**src/rtl/two_level_solver_pkg.sv**
```systemverilog
// ============================================================================
// Module  : two_level_pkg
// Brief   : Shared types and constants for the two-level function solver.
// Revision: 1.0 - initial release
// ============================================================================
`default_nettype none

package two_level_pkg;

    typedef enum logic [1:0] {
        IDLE = 2'd0,
        SCAN = 2'd1,
        HOLD = 2'd2,
        FIN  = 2'd3
    } state_t;

    localparam int A_BIT = 3;
    localparam int B_BIT = 2;
    localparam int C_BIT = 1;
    localparam int D_BIT = 0;
    localparam int N_VEC = 16;

endpackage

`default_nettype wire

```
**src/rtl/two_level_solver_if.sv**
```systemverilog
// ============================================================================
// Module  : two_level_solver_if
// Brief   : Request/result bundle between a requester and the solver.
// Revision: 1.0 - initial release
// ============================================================================
`default_nettype none

interface two_level_solver_if #(
    parameter int CNT_W = 5
);
    logic             start;
    logic             target;
    logic             busy;
    logic             sol_valid;
    logic             sol_ready;
    logic [3:0]       sol_vec;
    logic             done;
    logic [CNT_W-1:0] sol_count;

    modport master (
        output start, target, sol_ready,
        input  busy, sol_valid, sol_vec, done, sol_count
    );

    modport slave (
        input  start, target, sol_ready,
        output busy, sol_valid, sol_vec, done, sol_count
    );
endinterface

`default_nettype wire

```
**src/rtl/two_level_solver_eval.sv**
```systemverilog
// ============================================================================
// Module  : two_level_eval
// Brief   : Combinational evaluator for f = ~((a&b) & ~(c|d)).
// Revision: 1.0 - initial release
// ============================================================================
`default_nettype none

module two_level_eval
    import two_level_pkg::*;
(
    input  wire logic [3:0] vec,
    output logic            f
);
    always_comb begin
        f = ~((vec[A_BIT] & vec[B_BIT]) & ~(vec[C_BIT] | vec[D_BIT]));
    end
endmodule

`default_nettype wire

```
**src/rtl/two_level_solver.sv**
```systemverilog
// ============================================================================
// Module  : two_level_solver
// Brief   : Scans all input vectors and streams those where f equals target.
// Revision: 1.0 - initial release
// ============================================================================
`default_nettype none

module two_level_solver
    import two_level_pkg::*;
#(
    parameter int N_IN  = 4,
    parameter int CNT_W = 5
) (
    input  wire logic         clk,
    input  wire logic         rst,
    two_level_solver_if.slave bus
);
    localparam logic [N_IN-1:0] LAST_IDX = '1;

    state_t           state;
    logic [N_IN-1:0]  idx;
    logic             tgt;
    logic             f_val;
    logic             busy;
    logic             sol_valid;
    logic [3:0]       sol_vec;
    logic             done;
    logic [CNT_W-1:0] sol_count;

    two_level_eval u_eval (
        .vec (idx),
        .f   (f_val)
    );

    // All outputs come straight from flops; sol_ready only steers next state.
    always_ff @(posedge clk) begin
        if (rst) begin
            state     <= IDLE;
            idx       <= '0;
            tgt       <= 1'b0;
            busy      <= 1'b0;
            sol_valid <= 1'b0;
            sol_vec   <= '0;
            done      <= 1'b0;
            sol_count <= '0;
        end else begin
            done <= 1'b0;
            case (state)
                IDLE: begin
                    if (bus.start) begin
                        tgt       <= bus.target;
                        idx       <= '0;
                        sol_count <= '0;
                        busy      <= 1'b1;
                        state     <= SCAN;
                    end
                end
                SCAN: begin
                    if (f_val == tgt) begin
                        sol_vec   <= idx;
                        sol_valid <= 1'b1;
                        sol_count <= sol_count + CNT_W'(1);
                        state     <= HOLD;
                    end else if (idx == LAST_IDX) begin
                        done  <= 1'b1;
                        state <= FIN;
                    end else begin
                        idx <= idx + N_IN'(1);
                    end
                end
                HOLD: begin
                    if (bus.sol_ready) begin
                        sol_valid <= 1'b0;
                        if (idx == LAST_IDX) begin
                            done  <= 1'b1;
                            state <= FIN;
                        end else begin
                            idx   <= idx + N_IN'(1);
                            state <= SCAN;
                        end
                    end
                end
                FIN: begin
                    busy  <= 1'b0;
                    state <= IDLE;
                end
                default: state <= IDLE;
            endcase
        end
    end

    assign bus.busy      = busy;
    assign bus.sol_valid = sol_valid;
    assign bus.sol_vec   = sol_vec;
    assign bus.done      = done;
    assign bus.sol_count = sol_count;
endmodule

`default_nettype wire

```
**src/flat_wrapper.sv**
```systemverilog
// flat-port wrapper written by rule: the top's interface ports become plain ports
module two_level_solver_flat import two_level_pkg::*;
#(
    parameter int N_IN  = 4,
    parameter int CNT_W = 5
)
  (clk, rst, bus_start, bus_target, bus_sol_ready, bus_busy, bus_sol_valid, bus_sol_vec, bus_done, bus_sol_count);
  two_level_solver_if #(.CNT_W(CNT_W)) bus_i ();
  input  wire logic clk;
  input  wire logic rst;
  input wire logic [$bits(bus_i.start)-1:0] bus_start;
  input wire logic [$bits(bus_i.target)-1:0] bus_target;
  input wire logic [$bits(bus_i.sol_ready)-1:0] bus_sol_ready;
  output wire logic [$bits(bus_i.busy)-1:0] bus_busy;
  output wire logic [$bits(bus_i.sol_valid)-1:0] bus_sol_valid;
  output wire logic [$bits(bus_i.sol_vec)-1:0] bus_sol_vec;
  output wire logic [$bits(bus_i.done)-1:0] bus_done;
  output wire logic [$bits(bus_i.sol_count)-1:0] bus_sol_count;
  assign bus_i.start = bus_start;
  assign bus_i.target = bus_target;
  assign bus_i.sol_ready = bus_sol_ready;
  assign bus_busy = bus_i.busy;
  assign bus_sol_valid = bus_i.sol_valid;
  assign bus_sol_vec = bus_i.sol_vec;
  assign bus_done = bus_i.done;
  assign bus_sol_count = bus_i.sol_count;
  two_level_solver #(.N_IN(N_IN), .CNT_W(CNT_W)) u_core (.clk(clk), .rst(rst), .bus(bus_i));
endmodule
```
**config.mk**
```make
export PLATFORM = asap7
export DESIGN_NAME = two_level_solver_flat
export DESIGN_NICKNAME = d
export VERILOG_FILES = /design/src/rtl/two_level_solver_pkg.sv /design/src/rtl/two_level_solver_if.sv /design/src/rtl/two_level_solver_eval.sv /design/src/rtl/two_level_solver.sv /design/src/flat_wrapper.sv
export SDC_FILE = /design/constraint.sdc
export NUM_CORES = 1
export LEC_CHECK = 0
export CORE_AREA = 1 1 7.2 7.4
export CORNER = TC
export CTS_CLUSTER_DIAMETER = 15
export DETAILED_ROUTE_END_ITERATION = 7
export DIE_AREA = 0 0 8.2 8.4
export DONT_BUFFER_PORTS = 1
export PLACE_DENSITY = 0.66
export SKIP_LAST_GASP = 1
export SLEW_MARGIN = 20
export SYNTH_ARGS = -nofsm -noshare
export SYNTH_HDL_FRONTEND = slang
export SYNTH_SLANG_ARGS = --single-unit
```
**constraint.sdc**
```tcl
# times in ps, capacitances in fF
create_clock -name clk -period 320 [get_ports clk]
set_clock_uncertainty 10 [all_clocks]
set_input_delay 16 -clock clk [delete_from_list [all_inputs] [get_ports clk]]
set_output_delay 16 -clock clk [all_outputs]
set_load 0.5 [all_outputs]
```
**asap7_excerpts/config.mk**
```make
# From asap7/config.mk (excerpt)
# A value set with ?= is a default, which the design's own settings replace.
export DONT_USE_CELLS          = *x1p*_ASAP7* *xp*_ASAP7*
export DONT_USE_CELLS          += SDF* ICG*
export PLACE_DENSITY ?= 0.60
export MIN_ROUTING_LAYER       ?= M2
export MIN_CLK_ROUTING_LAYER   ?= M4
export MAX_ROUTING_LAYER       ?= M7
```
**asap7_excerpts/tech.lef**
```lef
# From asap7/lef/asap7_tech_1x_201209.lef (excerpt)
LAYER M2
  TYPE ROUTING ;
  DIRECTION HORIZONTAL ;
  WIDTH 0.018 ;
  PITCH 0.045 0.036 ;
END M2
LAYER M3
  TYPE ROUTING ;
  DIRECTION VERTICAL ;
  PITCH 0.036 ;
  WIDTH 0.018 ;
END M3
LAYER M4
  TYPE ROUTING ;
  DIRECTION HORIZONTAL ;
  PITCH 0.048 ;
  WIDTH 0.024 ;
END M4
LAYER M5
  TYPE ROUTING ;
  DIRECTION VERTICAL ;
  PITCH 0.048 ;
  WIDTH 0.024 ;
END M5
LAYER M6
  TYPE ROUTING ;
  DIRECTION HORIZONTAL ;
  PITCH 0.064 ;
  WIDTH 0.032 ;
END M6
LAYER M7
  TYPE ROUTING ;
  DIRECTION VERTICAL ;
  PITCH 0.064 ;
  WIDTH 0.032 ;
  TYPE ROUTING ;
  DIRECTION VERTICAL ;
END M7
# From asap7/lef/asap7sc7p5t_28_R_1x_220121a.lef (excerpt)
SITE asap7sc7p5t
  CLASS CORE ;
  SIZE 0.054 BY 0.270 ;
END asap7sc7p5t
```
**asap7_excerpts/setRC.tcl**
```tcl
# From asap7/setRC.tcl (excerpt)
# Resistance in kohm and capacitance in fF, per um of wire. Final timing uses extracted values instead.
set_layer_rc -layer M2 -resistance 4.62311E-02 -capacitance 1.84542E-01
set_layer_rc -layer M3 -resistance 3.63251E-02 -capacitance 1.53955E-01
set_layer_rc -layer M4 -resistance 2.03083E-02 -capacitance 1.89434E-01
set_layer_rc -layer M5 -resistance 1.93005E-02 -capacitance 1.71593E-01
set_layer_rc -layer M6 -resistance 1.18619E-02 -capacitance 1.76146E-01
set_layer_rc -layer M7 -resistance 1.25311E-02 -capacitance 1.47030E-01
set_wire_rc -signal -resistance 3.23151E-02 -capacitance 1.73323E-01
set_wire_rc -clock -resistance 5.13971E-02 -capacitance 1.44549E-01
```
**asap7_excerpts/cells.lib**
```liberty
/* An excerpt, not the whole library; the values are those that the flow read. Cells: for some kinds
   of gate, the type with the most total area after synthesis of the first run. Some cells of the
   worst setup path after synthesis of the first run are included. Some of that path's arcs have
   their delay table, with only the index points near the path's slews and loads. Where several
   tables fit an arc's edges, the slowest sets its delay; tables that set no delay on this path are
   left out. All files have the units and conditions of the first. Other cells, attributes and
   tables are omitted. */
/* asap7/lib/NLDM/asap7sc7p5t_AO_RVT_TT_nldm_211120.lib.gz */
library (asap7sc7p5t_AO_RVT_TT_nldm_211120) {
  delay_model : table_lookup;
  capacitive_load_unit (1,ff);
  leakage_power_unit : "1pW";
  time_unit : "1ps";
  voltage_unit : "1V";
  nom_temperature : 25;
  nom_voltage : 0.7;
  operating_conditions (PVT_0P7V_25C) {
    process : 1;
    temperature : 25;
    voltage : 0.7;
  }
  cell (AO21x1_ASAP7_75t_R) {
    area : 0.08748;
    leakage_power () {
      value : 121.333;
    }
    pin (Y) {
      direction : output;
      function : "(A1 * A2) + (B)";
    }
    pin (A1) {
      direction : input;
      capacitance : 0.556025;
    }
    pin (A2) {
      direction : input;
      capacitance : 0.57002;
    }
    pin (B) {
      direction : input;
      capacitance : 0.570737;
    }
  }
}
/* asap7/lib/NLDM/asap7sc7p5t_INVBUF_RVT_TT_nldm_220122.lib.gz */
library (asap7sc7p5t_INVBUF_RVT_TT_nldm_211120) {
  cell (INVx1_ASAP7_75t_R) {
    area : 0.04374;
    leakage_power () {
      value : 51.1588;
    }
    pin (Y) {
      direction : output;
      function : "!A";
    }
    pin (A) {
      direction : input;
      capacitance : 0.619928;
    }
  }
}
/* asap7/lib/NLDM/asap7sc7p5t_OA_RVT_TT_nldm_211120.lib.gz */
library (asap7sc7p5t_OA_RVT_TT_nldm_211120) {
  lu_table_template (delay_template_7x7_x1) {
    variable_1 : input_net_transition;
    variable_2 : total_output_net_capacitance;
  }
  cell (OA211x2_ASAP7_75t_R) {
    area : 0.11664;
    pin (Y) {
      direction : output;
      function : "(A1 * B * C) + (A2 * B * C)";
      timing () {
        related_pin : "B";
        timing_sense : positive_unate;
        timing_type : combinational;
        when : "(A1 * !A2 * C)";
        cell_rise (delay_template_7x7_x1) {
          index_1 ("10, 20");
          index_2 ("1.44, 2.88");
          values ( \
            "28.1596, 32.3016", \
            "30.5514, 34.6914" \
          );
        }
      }
    }
    pin (A1) {
      direction : input;
      capacitance : 0.488092;
    }
    pin (A2) {
      direction : input;
      capacitance : 0.516908;
    }
    pin (B) {
      direction : input;
      capacitance : 0.393812;
    }
    pin (C) {
      direction : input;
      capacitance : 0.404454;
    }
  }
  cell (OA21x2_ASAP7_75t_R) {
    area : 0.10206;
    pin (Y) {
      direction : output;
      function : "(A1 * B) + (A2 * B)";
      timing () {
        related_pin : "A1";
        timing_sense : positive_unate;
        timing_type : combinational;
        cell_fall (delay_template_7x7_x1) {
          index_1 ("10, 20, 40");
          index_2 ("1.44, 2.88, 5.76, 11.52");
          values ( \
            "25.1168, 28.5936, 34.3381, 44.4101", \
            "27.6404, 31.1131, 36.8611, 46.9376", \
            "32.2388, 35.7356, 41.5246, 51.5884" \
          );
        }
      }
    }
    pin (A1) {
      direction : input;
      capacitance : 0.554684;
    }
    pin (A2) {
      direction : input;
      capacitance : 0.584891;
    }
    pin (B) {
      direction : input;
      capacitance : 0.572654;
    }
  }
}
/* asap7/lib/NLDM/asap7sc7p5t_SEQ_RVT_TT_nldm_220123.lib */
library (asap7sc7p5t_SEQ_RVT_TT_nldm_220123) {
  lu_table_template (delay_template_7x7) {
    variable_1 : input_net_transition;
    variable_2 : total_output_net_capacitance;
  }
  cell (DFFHQNx1_ASAP7_75t_R) {
    area : 0.2916;
    leakage_power () {
      value : 229.737;
    }
    pin (QN) {
      direction : output;
      function : "IQN";
      timing () {
        related_pin : "CLK";
        timing_sense : non_unate;
        timing_type : rising_edge;
        cell_fall (delay_template_7x7) {
          index_1 ("5, 10");
          index_2 ("2.88, 5.76");
          values ( \
            "58.9449, 71.3712", \
            "60.6831, 73.1098" \
          );
        }
      }
    }
    pin (CLK) {
      direction : input;
      capacitance : 0.474736;
    }
    pin (D) {
      direction : input;
      capacitance : 0.558822;
    }
    ff (IQN,IQNN) {
      clocked_on : "CLK";
      next_state : "!D";
    }
  }
}
/* asap7/lib/NLDM/asap7sc7p5t_SIMPLE_RVT_TT_nldm_211120.lib.gz */
library (asap7sc7p5t_SIMPLE_RVT_TT_nldm_211120) {
  lu_table_template (delay_template_7x7_x1) {
    variable_1 : input_net_transition;
    variable_2 : total_output_net_capacitance;
  }
  cell (AND2x2_ASAP7_75t_R) {
    area : 0.08748;
    leakage_power () {
      value : 149.786;
    }
    pin (Y) {
      direction : output;
      function : "(A * B)";
    }
    pin (A) {
      direction : input;
      capacitance : 0.483326;
    }
    pin (B) {
      direction : input;
      capacitance : 0.526322;
    }
  }
  cell (NAND2x1_ASAP7_75t_R) {
    area : 0.08748;
    pin (Y) {
      direction : output;
      function : "(!A) + (!B)";
      timing () {
        related_pin : "B";
        timing_sense : negative_unate;
        timing_type : combinational;
        cell_rise (delay_template_7x7_x1) {
          index_1 ("20, 40, 80");
          index_2 ("0.72, 1.44, 2.88");
          values ( \
            "13.3084, 16.7799, 22.6515", \
            "17.7759, 22.5123, 29.8862", \
            "24.1527, 30.6965, 40.686" \
          );
        }
      }
    }
    pin (A) {
      direction : input;
      capacitance : 0.990183;
    }
    pin (B) {
      direction : input;
      capacitance : 0.990331;
    }
  }
  cell (OR2x2_ASAP7_75t_R) {
    area : 0.08748;
    pin (Y) {
      direction : output;
      function : "(A) + (B)";
      timing () {
        related_pin : "B";
        timing_sense : positive_unate;
        timing_type : combinational;
        cell_fall (delay_template_7x7_x1) {
          index_1 ("20, 40");
          index_2 ("1.44, 2.88, 5.76");
          values ( \
            "27.3217, 30.7461, 36.4453", \
            "33.2661, 36.7419, 42.4701" \
          );
        }
      }
    }
    pin (A) {
      direction : input;
      capacitance : 0.506717;
    }
    pin (B) {
      direction : input;
      capacitance : 0.520764;
    }
  }
}
```
[Yosys cells after proc, flatten, opt, wreduce, memory -nomap -nowiden]
Cells that the tools add are included.
Word-level totals
  word-level logic and storage cells: 60
  bits of input ports: 5
  output and inout port bits: 12
  register bits after elaboration: 19
Cells by class
  equality and inequality tests: 10
  add/subtract/negate cells: 2
  reductions and logical operators: 12
  bitwise gates (word level): 5
  multiplexer cells: 23
Operators by type and width (count)
  $mux 4: 4
  $pmux 4 s3: 1
  $mux 2: 5
  $mux 5: 2
  $pmux 5 s2: 1
  $reduce_and 3->1: 3
  $pmux 2 s4: 1
  $mux 1: 6
  $ne 2x2->1 const B: 3
  $pmux 1 s2: 3
  $reduce_and 2->1: 3
  $reduce_bool 2->1: 3
  $add 5x1->5 const B: 1
  $add 4x1->4 const B: 1
  $eq 2x2->1 const B: 2
  $eq 4x4->1 const B: 1
  $reduce_and 4->1: 1
  $ne 3x1->1 const B: 1
  $reduce_bool 3->1: 1
  $and 1x1->1: 2
  $eq 2x1->1 const B: 1
  $logic_not 2->1: 1
  $ne 2x1->1 const B: 1
  $not 1->1: 2
  2 further kinds: 2

[Longest topological paths before layout]
Gate-level depths: netlist of the first run.
  depth in word-level cells: 7
  gate-level depth with buffers: 6
  gate-level depth less buffers: 5

[By module]
Synthesis of the first run repeated with hierarchy kept, for this count alone.
Second synthesis, totals
  cells, all modules: 116
  area total of the unflattened synthesis: 14.944 µm²
By module, submodules not included
  two_level_solver: cells an instance 113, times used 1, seq. area each 5.540 µm², area each 14.755 µm²
  two_level_eval: cells an instance 3, times used 1, seq. area each 0.000 µm², area each 0.190 µm²

[Worst setup path after synthesis of the first run]
No wires, ideal clock.
  kind: register to register
  start point: reg u_core.idx[2]
  end point: reg u_core.sol_count[2] (netlist: u_core.bus.sol_count[2])
  path slack: 66.0 ps
  library setup time: 20.1 ps
  period minus slack after synthesis: 254.0 ps
  stages on the path, launching flop included: 6
  arrival: 223.8 ps
  required time: 289.9 ps
  buffers on the path: 0
  path through: DFFHQNx1 OR2x2 OA21x2 OR5x1 NAND2x1 OA211x2
On the way
  cells in the longest elaborated chain, start to end: 6
Ends and longest elaborated chain
  from (decl): line two_level_solver.sv:21  | logic [N_IN-1:0] idx;
  from (signal assigned): line two_level_solver.sv:68  | idx <= idx + N_IN'(1);
  from (signal assigned): line two_level_solver.sv:78  | idx <= idx + N_IN'(1);
  $and 1x1->1 (2 in a row): line two_level_solver_eval.sv:15  | f = ~((vec[A_BIT] & vec[B_BIT]) & ~(vec[C_BIT] | vec[D_BIT]));
  $not 1->1: line two_level_solver_eval.sv:15
  $eq 1x1->1: line two_level_solver.sv:59  | if (f_val == tgt) begin
  $ne 2x1->1 (no source line)
  $reduce_and 3->1 (no source line)
  to (signal assigned): line two_level_solver.sv:62  | sol_count <= sol_count + CNT_W'(1);
  to (decl): line two_level_solver.sv:28  | logic [CNT_W-1:0] sol_count;
No other way between the ends.
A chain may end at the register's enable or synchronous reset.

[Worst setup path after layout of the first run]
  start point: reg u_core.idx[2]
  end point: reg u_core.sol_count[0] (netlist: u_core.bus.sol_count[0])
The elaborated chain is that of the path after synthesis.

[Cells and area after synthesis of the first run, for the excerpt's cell types]
Cells by type
  DFFHQNx1: count 19, total area 5.540 µm²
  INVx1: count 20, total area 0.875 µm²
  AO21x1: count 9, total area 0.787 µm²
  AND2x2: count 8, total area 0.700 µm²
  NAND2x1: count 8, total area 0.700 µm²
  OA211x2: count 6, total area 0.700 µm²
  OA21x2: count 6, total area 0.612 µm²
  OR2x2: count 3, total area 0.262 µm²
  types not in the excerpt (20): count 38, total area 4.461 µm²
  total: count 117, total area 14.638 µm²

[Slew, load and delay along the worst setup path after synthesis of the first run]
No wires, ideal clock.
Start of the path
  kind: register to register
  clock arrival at the launching flip-flop: 0.0 ps
Arc by arc
  DFFHQNx1: timing arc CLK->QN, edges rise->fall, input slew 0.0 ps, fanout 5, load 3.48 fF, arc delay 59.8 ps
  OR2x2: timing arc B->Y, edges fall->fall, input slew 38.7 ps, fanout 2, load 3.16 fF, arc delay 36.9 ps
  OA21x2: timing arc A1->Y, edges fall->fall, input slew 17.5 ps, fanout 8, load 4.92 fF, arc delay 34.6 ps
  OR5x1: timing arc D->Y, edges fall->fall, input slew 23.0 ps, fanout 2, load 1.53 fF, arc delay 53.4 ps
  NAND2x1: timing arc B->Y, edges fall->rise, input slew 22.3 ps, fanout 1, load 0.39 fF, arc delay 12.2 ps
  OA211x2: timing arc B->Y, edges rise->rise, input slew 15.8 ps, fanout 1, load 0.56 fF, arc delay 27.0 ps
End of the path
  arrival: 223.8 ps
  required time: 289.9 ps
  path slack: 66.0 ps

==> impl_metrics.ini, run 1 <==
[power_and_ir_drop]
p_int_uw = 106.3
ir_worst_vdd_uv = 2725
pwr_density_cell_mw_per_mm2 = 8526
seqPwrFrac_pct = 52.9
swShare_pct = 25.60
p_leak_uw = 0.01379
comb_power_share_pct = 15.6
power_switching_uw = 36.56
p_clk_share_pct = 31.5

[critical_path]
r2r_cells = 5
crit_path_end_kind = flop
required_ps = 345
r2r-end = u_core.bus.sol_count[0]
critPathMaxFanout = 8
crit_slowest_cell = DFFHQNx1
timing.critical_path.cells = OR2x2, OA21x2, OR3x2, OR3x1, NAND2x1
path_buf_inv = 0
max_stage_delay_ps = 73
reg2reg_from = u_core.idx[2]
start_kind = flop
rrSetupSlack_ps = 55
critPathTopFamily = simple AND/OR/NAND/NOR gates
arrival_ps = 290
path_class = flop to flop

[timing]
finalHoldViolations = 0
rsz0062_at_grt = false
period_minus_slack_ps = 265.5
holdWs_ps = 3.861
slew_violations = 0
max_freq_ghz = 3.767
fin_ws_ps = 54.50
setup_viol = 0
fin_tns_setup_ps = 0
worstMarginPinSlew_ps = 71.62
max_slew_margin_pct = 77.62
period_share_pct = 82.97

[routing]
drtPass1Iterations = 2
wl_um = 240
ant_nets = 0
drcViolationCount = 0
viasPerCell = 5.756
wl_per_cell_um = 1.395
vias = 990
drt_iter0_drc = 11

[placed_design]
pre_cts_ws_ps = 54.79
dp_hpwl_um = 186.5
gp_congestion = 0.4801
io_buffers = 0

[clock_tree]
cts_hold_buf = 7
cts_root_buffer = BUFx2
cts-resized-gates = 0
cts_tree = built
post-cts-setup-buffers = 0
cts-buffers-inserted = 3
htreeDepth = 1
cts.reportedPaths.clkPinSlew_ps = 35
clockBufferDepth = 2
cts.sinks = 19
insertion_delay_ps = 46

[synth]
ys_ff_latch = 19
yosys_warnings = 1
postSynthAreaPerCell_um2 = 0.1251
synth_area_um2 = 14.64
syn_inst = 117
synth.distinct_cells = 28
syn-num-nets = 122
synth-seq-area-share_pct = 37.85

[grt]
overflow = 0
grt_max_degree = 12
grt.total_usage_pct = 4.698
grt_pass1_vias = 966
grt_pass1_wl_um = 409

[flow_run]
max-cap-violations = 0

[min_path]
hold_path_class = input port to flop
min_from = bus_sol_ready
hold_depth = 4
hold_end = u_core.bus.sol_valid

[final_layout]
layout-drive-gt1-share_pct = 30.95
syn_to_final_growth_pct = 14.44
finish.utilization_pct = 43.82
diodes = 0
nets = 132

[floorplanning]
die-height_um = 8.400
dieArea_um2 = 68.88
ios = 17
die_width_um = 8.200
core_area_um2 = 38.23
start_util_pct = 38.29
rows = 23

[outcome]
status = finished clean
-- placed cells by master (no fill, tap or decap) --
master    count
DFFHQNx1     19
NOR3x2        1
INVx1        20
OA21x2        6
OAI22x1       2
BUFx10        1
OAI21x1       1
OR5x1         2
OR3x2         1
AND3x1        4
OR3x1         6
AO33x2        1
NAND2x1       8
AO22x1        2
BUFx2        10
AND2x2        8
OA211x2       6
NAND3x1       1
AOI21x1       1
NOR3x1        2
NOR2x1        5
OR4x1         3
XNOR2x1       1
AOI221x1      1
XNOR2x2       1
OR2x2         3
AO21x2        1
AO21x1        9
-- area by class of cell --
| class | count | area, µm² |
|---|---|---|
| timing repair buffer | 7 | 0.5103 |
| tap | 46 | 1.341 |
| multi-input combinational | 76 | 8.063 |
| sequential | 19 | 5.540 |
| inverter | 20 | 0.8748 |
| clock buffer | 4 | 0.4228 |
| fill | 206 | 21.48 |
-- registers in the layout, indices dropped and copies added, names as in the netlist --
register	count
u_core.bus.sol_count	5
u_core.bus.sol_vec	4
u_core.bus.done	1
u_core.bus.busy	1
u_core.bus.sol_valid	1
u_core.tgt	1
u_core.idx	4
u_core.state	2
-- stage by stage --
stage,cells,total power (µW),instance area [µm²]
after CTS,172,143.9,16.75
final,172,142.8,16.75
after global placement,161,98.67,15.82
after global routing,172,147.6,16.75
after floorplan,117,97.78,14.64
after detailed placement,161,98.85,15.82
-- synthesized netlist by cell type --
cell type / number / area (µm²)
INVx1: 20 / 0.8748
DFFHQNx1: 19 / 5.540
AO21x1: 9 / 0.7873
AND2x2: 8 / 0.6998
NAND2x1: 8 / 0.6998
OA211x2: 6 / 0.6998
OA21x2: 6 / 0.6124
OR3x1: 6 / 0.5249
NOR2x1: 5 / 0.4374
AND3x1: 4 / 0.3499
OR2x2: 3 / 0.2624
OR4x1: 3 / 0.3062
AO22x1: 2 / 0.2624
NOR3x1: 2 / 0.3208
OAI22x1: 2 / 0.2916
OR5x1: 2 / 0.2333
AO21x2: 1 / 0.1021
AO33x2: 1 / 0.1458
AOI21x1: 1 / 0.1166
AOI221x1: 1 / 0.2041
BUFx2: 1 / 0.07290
BUFx3: 1 / 0.08748
NAND3x1: 1 / 0.1604
NOR3x2: 1 / 0.2916
OAI21x1: 1 / 0.1166
OR3x2: 1 / 0.1021
XNOR2x1: 1 / 0.1750
XNOR2x2: 1 / 0.1604
-- how the worst max path moves through the flow --
stage	endpoint	slack (ps)	start	depth (start not counted)
after CTS	u_core.bus.sol_count[0]	54	u_core.idx[2]	5
after global routing	u_core.bus.sol_count[0]	46	u_core.idx[2]	5
after floorplan	u_core.bus.sol_count[2]	66	u_core.idx[2]	5
final	u_core.bus.sol_count[0]	55	u_core.idx[2]	5
after detailed placement	u_core.bus.sol_count[0]	55	u_core.idx[2]	5
after global placement	u_core.bus.sol_count[0]	55	u_core.idx[2]	5
-- worst min-delay path: stages --
cell and delay (ps):
BUFx2 17, AO21x1 20, AOI21x1 9, BUFx2 18
-- metal layers --
layer  track usage, %  vias to the layer above  wire length [µm]
M1                  -                      417                 -
M2              11.13                      518               105
M3              8.166                       43               103
M4              1.861                       12                21
M5              2.003                        0                10
M6                  0                        0                 0
M7                  0                        -                 0
-- kinds of logic (layout without fill, tap and decap cells) --
logic type	Yosys count	in the layout	synth area share, %
AO/OA/AOI/OAI	30	30	22.81
AND/OR/NAND/NOR	44	44	29.98
XOR/XNOR	2	2	2.291
flip-flops	19	19	37.85
buffers and inverters	22	31	7.072
-- power by group through the flow --
stage | Combinational (µW) | Sequential [µW] | Clock (µW)
after CTS | 22.4 | 75.6 | 45.9
after detailed placement | 20.0 | 78.8 | 0
after floorplan | 19.4 | 78.3 | 0
after global placement | 19.9 | 78.7 | 0
after global routing | 23.5 | 75.8 | 48.3
final | 22.3 | 75.6 | 44.9
(Power assumes the default switching activity.)
==> run 2: changes to the inputs <==
PLACE_DENSITY = 0.68   (was 0.66)
clock period = 240 ps   (was 320 ps; I/O delays follow)
==> run 2 against run 1 <==
  * Largest cell class unchanged
  * The run now ends with hold timing, setup timing unresolved
  * Critical path depth is the same
  * Critical endpoint unchanged
  * Design area grew 13%
  * Via count grew 14%
  * Non-clock buffer count grew 25
  * First-iteration DRC count grew to 3.0 times the previous value
==> impl_metrics.ini, run 2 (synthesized netlist as in run 1, its figures left out) <==
[outcome]
status = finished with violations
violations = hold timing, setup timing

[final_layout]
multiInputGateArea_um2 = 8.194
seqCellArea_um2 = 5.555
nets = 157
syn_to_final_growth_pct = 29.78
largest_reg_flops = 5
layout-drive-gt1-share_pct = 43.71
top_regs = u_core.bus.sol_count: 5 flops, u_core.bus.sol_vec: 4 flops, u_core.idx: 4 flops
top_register = u_core.bus.sol_count
fillers = 203
most-common-layout-cells = 20 x INVx1, 19 x BUFx3, 18 x DFFHQNx1
stdcell_area_um2 = 19.00
diodes = 0
finish.utilization_pct = 49.69
final_common_cell = INVx1

[clock_tree]
cts.sinks = 19
cts.reportedPaths.clkPinSlew_ps = 36
cts-buffers-inserted = 3
clockBufferDepth = 2
cts_hold_buf = 14
insertion_delay_ps = 47
cts_tree = built
cts_root_buffer = BUFx2
htreeDepth = 1

[placed_design]
gp_congestion = 0.4886
pre_cts_ws_ps = -9.600
dpl_cell_area_um2 = 17.13
io_buffers = 0
dp_hpwl_um = 214.6

[timing]
worstMarginPinSlew_ps = 57.72
rsz0062_at_grt = true
max_freq_ghz = 3.996
period_share_pct = 104.3
period_minus_slack_ps = 250.3
finalHoldViolations = 8
slew_violations = 0
fin_ws_ps = -10.27
max_slew_margin_pct = 81.96
setup_viol = 12
holdWs_ps = -57.75

[grt]
grt.total_usage_pct = 5.583
overflow = 0
grt_pass1_wl_um = 486
grt_max_degree = 12
grt_pass1_vias = 1084

[routing]
wl_um = 283
wl_m3_um = 132
ant_nets = 0
drt-m2-wl_um = 119
vias = 1128
wl_per_cell_um = 1.437
drtPass1Iterations = 2
viasPerCell = 5.726
drt_iter0_drc = 33
wl_m4_um = 25
drcViolationCount = 0
top_layer = M5

[critical_path]
path_class = flop to flop
arrival_ps = 279
rrSetupSlack_ps = -10
critPathTopFamily = simple AND/OR/NAND/NOR gates
critPathMaxFanout = 7
timing.critical_path.cells = OR2x2, OA21x2, OR3x2, OR3x1, NAND2x1
crit_slowest_cell = DFFHQNx1
path_buf_inv = 0
max_stage_delay_ps = 64
required_ps = 269
crit_path_end_kind = flop
start_kind = flop

[floorplanning]
ios = 17
dieArea_um2 = 68.88
rows = 23
start_util_pct = 38.29
die-height_um = 8.400
die_width_um = 8.200
core_area_um2 = 38.23

[min_path]
hold_path_class = input port to flop

[power_and_ir_drop]
p_leak_uw = 0.01761
ir_worst_vdd_uv = 3386
p_total_uw = 200.2
pwr_density_cell_mw_per_mm2 = 10540

[flow_run]
max-cap-violations = 0
==> run 2: path summary, 6_finish.rpt <==
check                          startpoint                 endpoint  cells past startpoint
setup / recovery            u_core.idx[2]  u_core.bus.sol_count[0]                      5
setup reg to reg            u_core.idx[2]  u_core.bus.sol_count[0]                      5
hold reg to reg   u_core.bus.sol_count[3]  u_core.bus.sol_count[3]                      2
hold / removal                        rst     u_core.bus.sol_valid                      1
==> run 2: layer usage <==
layer	vias up	track usage, %
M6	0	0
M1	466	-
M5	0	1.098
M4	7	2.461
M2	597	12.61
M7	-	0
M3	58	10.98
==> run 2: area by class of cell <==
class                           instances  share of cell area, %
Multi-Input combinational cell         76                  43.13
Sequential cell                        19                  29.24
Timing Repair Buffer                   32                  13.74
Tap cell                               46                  7.061
Inverter                               20                  4.605
Clock buffer                            4                  2.226
==> run 2: timing repair <==
item | in CTS | in global routing
cloned | 0 | 0
endpoints found under the setup margin | 11 | 14
setup buffers | 1 | 2
endpoints found under the hold margin | 15 | 9
resized for setup | 1 | 2
pin swaps | 3 | 7
==> run 2: per-stage QoR <==
step	std cells	setup TNS [ps]
floorplan	117	-60.06
global placement	176	-23.33
detailed placement	176	-51.27
CTS	195	-23.85
global route	197	-138.2
finish	197	-69.66
==> run 2: where the power goes <==
group	switching, µW	internal [µW]
logic	18.8	20.9
clock network	30.5	30.4
registers	2.34	97.3
